===== src/rtl/keyboard_action_scheduler.sv =====
// PS/2 make/break decoder feeding a held-key map, and a rate-limited
// round-robin scheduler that turns held keys into one-cycle gamepad key codes.
module keyboard_action_scheduler #(
    parameter int unsigned MOVE_PERIOD    = 500000,
    parameter int unsigned SHOOT_COOLDOWN = 5000000,
    parameter int unsigned CNT_W          = 24
) (
    input  logic       i_clk,
    input  logic       i_rst,
    input  logic [7:0] i_scan_code,
    input  logic       i_scan_valid,
    input  logic       i_game_active,
    output logic [7:0] o_key,
    output logic       o_key_valid,
    output logic [3:0] o_held,
    output logic       o_shoot_ready
);

    typedef enum logic [1:0] {P_IDLE, P_BRK, P_EXT, P_EXT_BRK} pstate_t;
    typedef enum logic {A_IDLE, A_GAP} astate_t;
    typedef enum logic [1:0] {RR_SHOOT, RR_GADGET, RR_MOVE} rr_t;
    typedef enum logic [1:0] {DIR_NONE, DIR_LEFT, DIR_RIGHT} dir_t;

    localparam logic [7:0] KEY_SHOOT  = 8'h1D;
    localparam logic [7:0] KEY_GADGET = 8'h1B;
    localparam logic [7:0] KEY_LEFT   = 8'h1C;
    localparam logic [7:0] KEY_RIGHT  = 8'h23;
    localparam logic [CNT_W-1:0] MOVE_RELOAD = CNT_W'(MOVE_PERIOD - 1);
    localparam logic [CNT_W-1:0] COOL_RELOAD = CNT_W'(SHOOT_COOLDOWN - 1);

    pstate_t          pstate_q, pstate_d;
    astate_t          astate_q, astate_d;
    rr_t              rr_q, rr_d;
    dir_t             dir_q, dir_d;
    logic [3:0]       held_q, held_d;
    logic             shoot_pend_q, shoot_pend_d;
    logic             gadget_pend_q, gadget_pend_d;
    logic             move_pend_q, move_pend_d;
    logic [CNT_W-1:0] move_tmr_q, move_tmr_d;
    logic [CNT_W-1:0] cool_q, cool_d;
    logic [7:0]       key_q, key_d;
    logic             key_valid_q, key_valid_d;

    logic       is_make, is_break, ext_byte;
    logic [3:0] key_mask;
    logic       up_make, down_make;
    logic       grant_s, grant_g, grant_m;
    logic       elig_s;
    dir_t       dir_new;

    // Held-map bit for a key byte: {up, down, left, right}.
    function automatic logic [3:0] map_key(input logic [7:0] code, input logic ext);
        logic [3:0] m;
        m = '0;
        if (ext) begin
            case (code)
                8'h75:   m = 4'b1000;
                8'h72:   m = 4'b0100;
                8'h6B:   m = 4'b0010;
                8'h74:   m = 4'b0001;
                default: m = '0;
            endcase
        end else begin
            case (code)
                8'h1D:   m = 4'b1000;
                8'h1B:   m = 4'b0100;
                8'h1C:   m = 4'b0010;
                8'h23:   m = 4'b0001;
                default: m = '0;
            endcase
        end
        return m;
    endfunction

    function automatic dir_t dir_of(input logic [3:0] held);
        dir_t d;
        d = DIR_NONE;
        if (held[1] && !held[0]) d = DIR_LEFT;
        else if (held[0] && !held[1]) d = DIR_RIGHT;
        return d;
    endfunction

    always_comb begin
        pstate_d = pstate_q;
        is_make  = 1'b0;
        is_break = 1'b0;
        ext_byte = 1'b0;
        if (i_scan_valid) begin
            pstate_d = P_IDLE;
            case (pstate_q)
                P_IDLE: begin
                    if (i_scan_code == 8'hF0)      pstate_d = P_BRK;
                    else if (i_scan_code == 8'hE0) pstate_d = P_EXT;
                    else                           is_make  = 1'b1;
                end
                P_BRK: begin
                    if (i_scan_code == 8'hE0) pstate_d = P_EXT_BRK;
                    else                      is_break = 1'b1;
                end
                P_EXT: begin
                    ext_byte = 1'b1;
                    if (i_scan_code == 8'hF0) pstate_d = P_EXT_BRK;
                    else                      is_make  = 1'b1;
                end
                default: begin
                    ext_byte = 1'b1;
                    is_break = 1'b1;
                end
            endcase
        end
        key_mask = map_key(i_scan_code, ext_byte);
        held_d   = held_q;
        if (is_make)  held_d = held_q | key_mask;
        if (is_break) held_d = held_q & ~key_mask;
        up_make   = is_make && key_mask[3] && !held_q[3];
        down_make = is_make && key_mask[2] && !held_q[2];
    end

    always_comb begin
        astate_d = astate_q;
        rr_d     = rr_q;
        key_d    = '0;
        grant_s  = 1'b0;
        grant_g  = 1'b0;
        grant_m  = 1'b0;
        elig_s   = shoot_pend_q && (cool_q == '0);
        if (!i_game_active) begin
            astate_d = A_IDLE;
        end else if (astate_q == A_GAP) begin
            astate_d = A_IDLE;
        end else begin
            case (rr_q)
                RR_SHOOT: begin
                    if (elig_s)             grant_s = 1'b1;
                    else if (gadget_pend_q) grant_g = 1'b1;
                    else if (move_pend_q)   grant_m = 1'b1;
                end
                RR_GADGET: begin
                    if (gadget_pend_q)    grant_g = 1'b1;
                    else if (move_pend_q) grant_m = 1'b1;
                    else if (elig_s)      grant_s = 1'b1;
                end
                default: begin
                    if (move_pend_q)        grant_m = 1'b1;
                    else if (elig_s)        grant_s = 1'b1;
                    else if (gadget_pend_q) grant_g = 1'b1;
                end
            endcase
            if (grant_s) begin
                key_d = KEY_SHOOT;
                rr_d  = RR_GADGET;
            end else if (grant_g) begin
                key_d = KEY_GADGET;
                rr_d  = RR_MOVE;
            end else if (grant_m) begin
                key_d = (dir_q == DIR_LEFT) ? KEY_LEFT : KEY_RIGHT;
                rr_d  = RR_SHOOT;
            end
            if (grant_s || grant_g || grant_m) astate_d = A_GAP;
        end
        key_valid_d = (key_d != 8'h00);
    end

    // Direction follows the next held map so a fresh step costs no extra cycle;
    // forcing NONE while inactive makes re-activation count as a new transition.
    always_comb begin
        dir_new       = i_game_active ? dir_of(held_d) : DIR_NONE;
        dir_d         = dir_new;
        shoot_pend_d  = i_game_active && ((shoot_pend_q && !grant_s) || up_make);
        gadget_pend_d = i_game_active && ((gadget_pend_q && !grant_g) || down_make);
        move_pend_d   = move_pend_q && !grant_m;
        move_tmr_d    = move_tmr_q;
        if (dir_new == DIR_NONE) begin
            move_pend_d = 1'b0;
            move_tmr_d  = '0;
        end else if (dir_new != dir_q || move_tmr_q == '0) begin
            move_pend_d = 1'b1;
            move_tmr_d  = MOVE_RELOAD;
        end else begin
            move_tmr_d = move_tmr_q - CNT_W'(1);
        end
        cool_d = cool_q;
        if (grant_s)              cool_d = COOL_RELOAD;
        else if (cool_q != '0)    cool_d = cool_q - CNT_W'(1);
    end

    always_ff @(posedge i_clk) begin
        if (i_rst) begin
            pstate_q      <= P_IDLE;
            astate_q      <= A_IDLE;
            rr_q          <= RR_SHOOT;
            dir_q         <= DIR_NONE;
            held_q        <= '0;
            shoot_pend_q  <= 1'b0;
            gadget_pend_q <= 1'b0;
            move_pend_q   <= 1'b0;
            move_tmr_q    <= '0;
            cool_q        <= '0;
            key_q         <= '0;
            key_valid_q   <= 1'b0;
        end else begin
            pstate_q      <= pstate_d;
            astate_q      <= astate_d;
            rr_q          <= rr_d;
            dir_q         <= dir_d;
            held_q        <= held_d;
            shoot_pend_q  <= shoot_pend_d;
            gadget_pend_q <= gadget_pend_d;
            move_pend_q   <= move_pend_d;
            move_tmr_q    <= move_tmr_d;
            cool_q        <= cool_d;
            key_q         <= key_d;
            key_valid_q   <= key_valid_d;
        end
    end

    assign o_key         = key_q;
    assign o_key_valid   = key_valid_q;
    assign o_held        = held_q;
    assign o_shoot_ready = (cool_q == '0);

endmodule


===== config.mk =====
export PLATFORM = ihp-sg13g2
export DESIGN_NAME = keyboard_action_scheduler
export DESIGN_NICKNAME = d
export VERILOG_FILES = /design/src/rtl/keyboard_action_scheduler.sv
export SDC_FILE = /design/constraint.sdc
export NUM_CORES = 1
export LEC_CHECK = 0
export BUFFER_PORTS_ARGS = -buffer_cell sg13g2_buf_4
export CORE_MARGIN = 30
export CORE_UTILIZATION = 50
export CTS_CLUSTER_SIZE = 5
export DETAILED_ROUTE_END_ITERATION = 8
export PLACE_DENSITY = 0.83
export SLEW_MARGIN = 20
export SYNTH_ARGS = -nofsm -noshare
export SYNTH_HDL_FRONTEND = slang
export SYNTH_SLANG_ARGS = --single-unit

===== constraint.sdc =====
create_clock -name i_clk -period 1.37 [get_ports i_clk]
set_clock_uncertainty 0.05 [all_clocks]
set_input_delay 0.137 -clock i_clk [delete_from_list [all_inputs] [get_ports i_clk]]
set_output_delay 0.137 -clock i_clk [all_outputs]
set_load 0.02 [all_outputs]

==> impl_metrics.csv, run 1 <==
group,metric,value,unit
clock_tree,cts-root-buf,"sg13g2_buf_4",
timing,hold_slack,56.4,ps
grt,maximum_number_of_pins_on_one_net_before_global_route_repair,17,
clock_tree,count_of_clock_tree_sinks,68,
floorplanning,core.rowCount,30,
job,drv_cap,0,
place,portBuffers,23,
finish,seq_area,3340,um2
floorplanning,start_util,50.8,%
floorplanning,tap-cell-count,0,
yosys,syn-mean-instance-area,16.3,um2
finish,fin_nets,632,
timing,setup_viol_count_final,53,
floorplanning,dieHeight,175,um
timing,fanout_violations,1,
timing,max_slew_margin,90.7,%
clock_tree,clock_tree_from_tritoncts,"done",
floorplanning,pin_count,26,
power_and_ir_drop,design_power_total,6400,uW
power_and_ir_drop,power_leakage,0.305,uW
grt,globalRouteOverflowTotal,0,
worst_setup_path,cp_top_family,"simple AND/OR/NAND/NOR gates",
worst_setup_path,critical_path_buffers_and_inverters,3,
timing,fmax,672,MHz
place,dp_hpwl,9500,um
worst_setup_path,timing.reg2reg.setup_slack,-120,ps
finish,area_growth,40.2,%
finish,area_of_combinational_cells_with_multiple_inputs,3390,um2
grt,grt_util_all_layers,5.71,%
worst_setup_path,endpoint_kind,"register",
yosys,synth.ff_latch_count,68,
finish,layout-drive-gt1-share,24.9,%
finish,final_common_cell,"sg13g2_buf_1",
drt,final_antenna_violating_net_count,0,
timing,final_period_minus_worst_setup_slack,1490,ps
worst_setup_path,slowest_delay,220,ps
yosys,synthesis.instances,404,
clock_tree,cts_buffer_depth,2,
grt,antenna_found_initial,0,
floorplanning,design.core.area,13000,um2
yosys,post_synth_num_cell_types,38,
floorplanning,floorplan.die.width,175,um
clock_tree,clkSlewWorstSetupHoldPaths,30,ps
drt,drc,0,
drt,vias_per_cell,5.67,
drt,drt-total-wl,13400,um
outcome,failed_checks,"max-fanout violations, negative setup slack",
yosys,fraction_of_the_yosys_area_taken_by_sequential_cells,50.6,%
clock_tree,cts_made_buffers,17,
yosys,synth-warning-count,1,
finish,antenna_cells,0,
timing,drv_slew,0,
place,setup_slack_after_placement,-266,ps
timing,worst_slack,-118,ps
finish,mostFrequentLayoutCells,"sg13g2_buf_1 (91), sg13g2_tiehi (68), sg13g2_dfrbpq_1 (63)",
timing,rsz_0062_raised_after_global_routing,"true",
floorplanning,fp.dieArea,30500,um2
power_and_ir_drop,pwr_per_cell_area,694,nW/um2
worst_setup_path,criticalPathCategory,"register to register",
worst_hold_path,hold_path.class,"input pin to register",
outcome,status,"finished, violations left",
worst_setup_path,timing.critical_path.from_type,"register",
yosys,synth.cell_area,6580,um2
worst_setup_path,worst_ep_required_time,1530,ps
timing,period_share,109,%
worst_setup_path,worst_path_max_delay_cell,"sg13g2_and4_1",
power_and_ir_drop,peakVddDrop,12.5,mV
drt,initialDrtViolationCount,242,
clock_tree,insertion_delay,330,ps
clock_tree,h_tree_level_count,4,
worst_setup_path,cp_cell_sequence,"nor4_2 -> and4_1 -> buf_2 -> buf_8 -> buf_1 -> nand3b_1 -> nor2_1 -> xnor2_1 -> nor2_2",
drt,via_count,3569,
grt,grt_first_pass_wirelength,20600,um
grt,grt_pass1_vias,3496,
drt,drt_pass1_iterations,4,
finish,nFillCells,544,
timing,tightestPinTransition,233,ps
drt,wirelength_per_cell,21.3,um
timing,final_hold_viol_count,0,
worst_setup_path,critical_path.max_fanout,3,
worst_setup_path,signal_arrival_time_at_the_worst_endpoint,1650,ps
place,place.gp.congestion,0.507,
-- path summary, 6_finish.rpt --
| path | startpoint | end | cells after the start |
|---|---|---|---|
| setup / recovery | cool_q[8] | cool_q[13] | 9 |
| hold / removal | i_scan_valid | pstate_q[0] | 4 |
| setup reg to reg | cool_q[8] | cool_q[13] | 9 |
| hold reg to reg | move_tmr_q[23] | move_tmr_q[23] | 1 |
-- cell type report --
| type | instances | area share, % |
|---|---|---|
| clock buffers | 17 | 4.25 |
| repair buffers | 145 | 15.4 |
| clock inverters | 12 | 0.708 |
| tie cells | 70 | 5.51 |
| multi-input cells | 300 | 36.8 |
| inverters | 18 | 1.14 |
| flip-flops and latches | 68 | 36.2 |
-- power by group --
| part | internal [uW] | switching [uW] |
|---|---|---|
| Clock | 905 | 576 |
| Combinational | 869 | 890 |
| Sequential | 3040 | 121 |
-- metrics by stage --
| step | std cells | setup TNS (ps) | instance area [um2] | util (%) |
|---|---|---|---|---|
| finish | 630 | -3470 | 9220 | 71.2 |
| CTS | 623 | -1300 | 8870 | 68.5 |
| floorplan | 472 | -8.64 | 7170 | - |
| global route | 630 | -8530 | 9220 | 71.2 |
| detailed placement | 574 | -5470 | 8080 | 62.4 |
| global placement | 574 | -4170 | 8080 | 62.4 |
-- flip-flops by register name, indices dropped and copies added, names as in the netlist --
register,cells
cool_q,24
move_tmr_q,24
o_key,5
o_held,4
dir_q,2
pstate_q,2
rr_q,2
astate_q,1
gadget_pend_q,1
move_pend_q,1
o_key_valid,1
shoot_pend_q,1
-- cell usage after synthesis (all sizes together) --
cell / instances / area [um2]
or4: 8 / 116
a22oi: 4 / 43.4
nand3b: 3 / 38.1
nor4: 19 / 218
a221oi: 5 / 72.6
nor2: 59 / 428
or3: 3 / 39.9
o21ai: 21 / 191
nand2: 17 / 123
and4: 3 / 45.4
a21o: 4 / 52.6
nand4: 4 / 43.5
xnor2: 25 / 363
nand2b: 13 / 118
xor2: 4 / 58.1
and3: 3 / 38.1
nor3: 24 / 225
a21oi: 35 / 318
nand3: 7 / 63.5
nor2b: 18 / 167
inv: 18 / 98.0
buf: 16 / 169
or2: 10 / 94.3
tiehi: 1 / 7.26
dfrbpq: 68 / 3330
and2: 10 / 90.7
tielo: 1 / 7.26
mux2: 1 / 18.1
-- what timing repair did --
action,4_1_cts,5_1_grt
endpoints found under the hold margin,4,0
setup buffers,19,9
endpoints found under the setup margin,42,60
pin swaps,30,38
hold buffers,2,0
gates resized for setup,35,57
-- worst register-to-register path, stage by stage, from the launching register on --
cell             delay, ps
sg13g2_dfrbpq_2        190
sg13g2_nor4_2          160
sg13g2_and4_1          220
sg13g2_buf_2           120
sg13g2_buf_8            80
sg13g2_buf_1            80
sg13g2_nand3b_1        150
sg13g2_nor2_1          140
sg13g2_xnor2_1         130
sg13g2_nor2_2           60
-- per-layer routing --
metal,global-route usage [%],routed length [um],up-vias
Metal5,0,9,-
Metal4,0.449,794,6
Metal3,7.74,4960,141
Metal2,15.6,7660,1601
Metal1,-,-,1821
-- kinds of logic (layout without fill, tap and decap cells) --
logic type / after synthesis / after routing / synth area share [%]
AND/OR/NAND/NOR: 201 / 201 / 28.1
AO/OA/AOI/OAI: 69 / 69 / 10.3
flip-flops: 68 / 68 / 50.6
buffers and inverters: 34 / 192 / 4.06
XOR/XNOR: 29 / 29 / 6.40
other: 2 / 70 / 0.221
multiplexers: 1 / 1 / 0.276
(Power assumes the default switching activity.)
==> run 2: changes to the inputs <==
CAP_MARGIN = 20   (was unset)
REMOVE_ABC_BUFFERS = 1   (was unset)
clock period = 1.2 ns   (was 1.37 ns; I/O delays follow)
==> run 2 against run 1 <==
Net effect: routed wire length rose by 9.6%; highest routed layer is now Metal4; first-iteration DRC count grew 30%; total power increased by 19%; the flow still finishes with violations (max-fanout violations, negative setup slack).
==> impl_metrics.csv, run 2 (same netlist as run 1, synthesis figures left out) <==
group,metric,value,unit
drt,drc,0,
worst_setup_path,worst_path_max_delay_cell,"sg13g2_and4_2",
timing,final_period_minus_worst_setup_slack,1570,ps
timing,worst_slack,-369,ps
grt,globalRouteOverflowTotal,0,
clock_tree,clock_tree_from_tritoncts,"done",
clock_tree,cts-root-buf,"sg13g2_buf_4",
floorplanning,pin_count,26,
grt,maximum_number_of_pins_on_one_net_before_global_route_repair,17,
clock_tree,cts_buffer_depth,2,
floorplanning,tap-cell-count,0,
drt,drt-total-wl,14700,um
floorplanning,dieHeight,175,um
grt,grt_first_pass_wirelength,22000,um
worst_hold_path,hold_start,"i_scan_valid",
finish,layout-drive-gt1-share,23.9,%
clock_tree,h_tree_level_count,4,
place,portBuffers,23,
worst_setup_path,timing.critical_path.from_type,"register",
grt,grt_util_all_layers,6.12,%
grt,grt_pass1_vias,3663,
drt,wl_metal3,5010,um
grt,antenna_found_initial,0,
power_and_ir_drop,pwr_per_cell_area,784,nW/um2
timing,fmax,637,MHz
drt,wl_metal2,8680,um
outcome,status,"finished, violations left",
worst_setup_path,critical_path.reg2reg.startpoint,"cool_q[0]",
timing,tightestPinTransition,242,ps
worst_setup_path,endpoint_kind,"register",
floorplanning,floorplan.die.width,175,um
clock_tree,count_of_clock_tree_sinks,68,
timing,fanout_violations,1,
worst_setup_path,crit_path_start,"cool_q[0]",
worst_hold_path,hold_path.class,"input pin to register",
floorplanning,design.core.area,13000,um2
finish,design_area,9740,um2
worst_setup_path,critical_path.max_fanout,3,
finish,fin_nets,691,
floorplanning,fp.dieArea,30500,um2
worst_setup_path,slowest_delay,260,ps
power_and_ir_drop,power_leakage,0.276,uW
timing,drv_slew,0,
worst_setup_path,cp_cell_sequence,"nor3_1 -> and4_2 -> nand3_1 -> buf_2 -> nor2b_2 -> buf_2 -> or4_1 -> xor2_1 -> nor2_1",
worst_setup_path,signal_arrival_time_at_the_worst_endpoint,1730,ps
job,drv_cap,0,
drt,final_antenna_violating_net_count,0,
place,dpl_cell_area,8360,um2
timing,final_hold_viol_count,0,
place,place.gp.congestion,0.495,
clock_tree,clkSlewWorstSetupHoldPaths,30,ps
clock_tree,cts_made_buffers,17,
clock_tree,insertion_delay,330,ps
worst_setup_path,timing.critical_path.mode_cell,"sg13g2_buf_2",
floorplanning,core.rowCount,30,
drt,wirelength_per_cell,21.4,um
finish,mostFrequentLayoutCells,"sg13g2_buf_1 (150), sg13g2_tiehi (68), sg13g2_dfrbpq_1 (65)",
drt,drt_pass1_iterations,4,
finish,final_common_cell,"sg13g2_buf_1",
finish,area_growth,48.1,%
place,dp_hpwl,9600,um
worst_setup_path,criticalPathCategory,"register to register",
timing,max_slew_margin,90.3,%
worst_setup_path,worst_ep_required_time,1360,ps
finish,antenna_cells,0,
timing,hold_slack,32.0,ps
drt,vias_per_cell,5.59,
finish,nFillCells,533,
outcome,failed_checks,"max-fanout violations, negative setup slack",
timing,setup_viol_count_final,63,
floorplanning,start_util,50.8,%
timing,period_share,131,%
timing,rsz_0062_raised_after_global_routing,"true",
drt,initialDrtViolationCount,314,
drt,via_count,3852,
power_and_ir_drop,design_power_total,7640,uW
drt,metal4_routed_wirelength,1030,um
power_and_ir_drop,peakVddDrop,22.1,mV
[run 2: where the power goes]
part	internal (uW)	switching (uW)	total, uW
clock network	1030	663	1700
registers	3470	89.1	3560
logic	1170	1210	2380
total	5680	1960	7640
[run 2: worst max-delay path, delay by kind of cell, from the launching register on]
family	cells	cell delay, ps
and+or+nand+nor	6	850
xor gates and xnor gates	1	120
DFF	1	180
buffers and inverters	2	250
[run 2: area by class of cell]
class	instances	area (um2)	share of cell area, %
Sequential cell	68	3340	34.3
Clock inverter	12	65.3	0.671
Multi-Input combinational cell	300	3430	35.2
Timing Repair Buffer	204	1900	19.5
Clock buffer	17	392	4.02
Inverter	18	109	1.12
Tie cell	70	508	5.22
[run 2: per-layer routing]
layer	GRT usage (%)	part of all wire [%]
Metal2	17.5	59
Metal3	7.94	34
Metal4	0.116	7.0
Metal5	0	0
[run 2: per-stage QoR]
| step | setup slack, ps | setup TNS, ps | utilization, % | std cells |
|---|---|---|---|---|
| after floorplan | -350 | -13450 | - | 456 |
| after global placement | -332 | -15220 | 64.5 | 625 |
| after detailed placement | -433 | -18280 | 64.5 | 625 |
| after CTS | -258 | -10910 | 72.6 | 680 |
| after global routing | -445 | -23580 | 75.2 | 689 |
| final | -369 | -16900 | 75.2 | 689 |
[run 2: path summary, 6_finish.rpt]
check                                       to  depth (start not counted)  slack (ps)
worst max register to register       cool_q[8]                          9        -370
worst min-delay path               pstate_q[0]                          4          30
worst min register to register  move_tmr_q[23]                          1         270
worst max-delay path                 cool_q[8]                          9        -370
[run 2: repair_timing]
item,CTS,global route
setup buffers,37,17
gates resized for setup,70,49
endpoints found under the hold margin,3,0
endpoints found under the setup margin,63,65
hold buffers,1,0
pin swaps,38,47
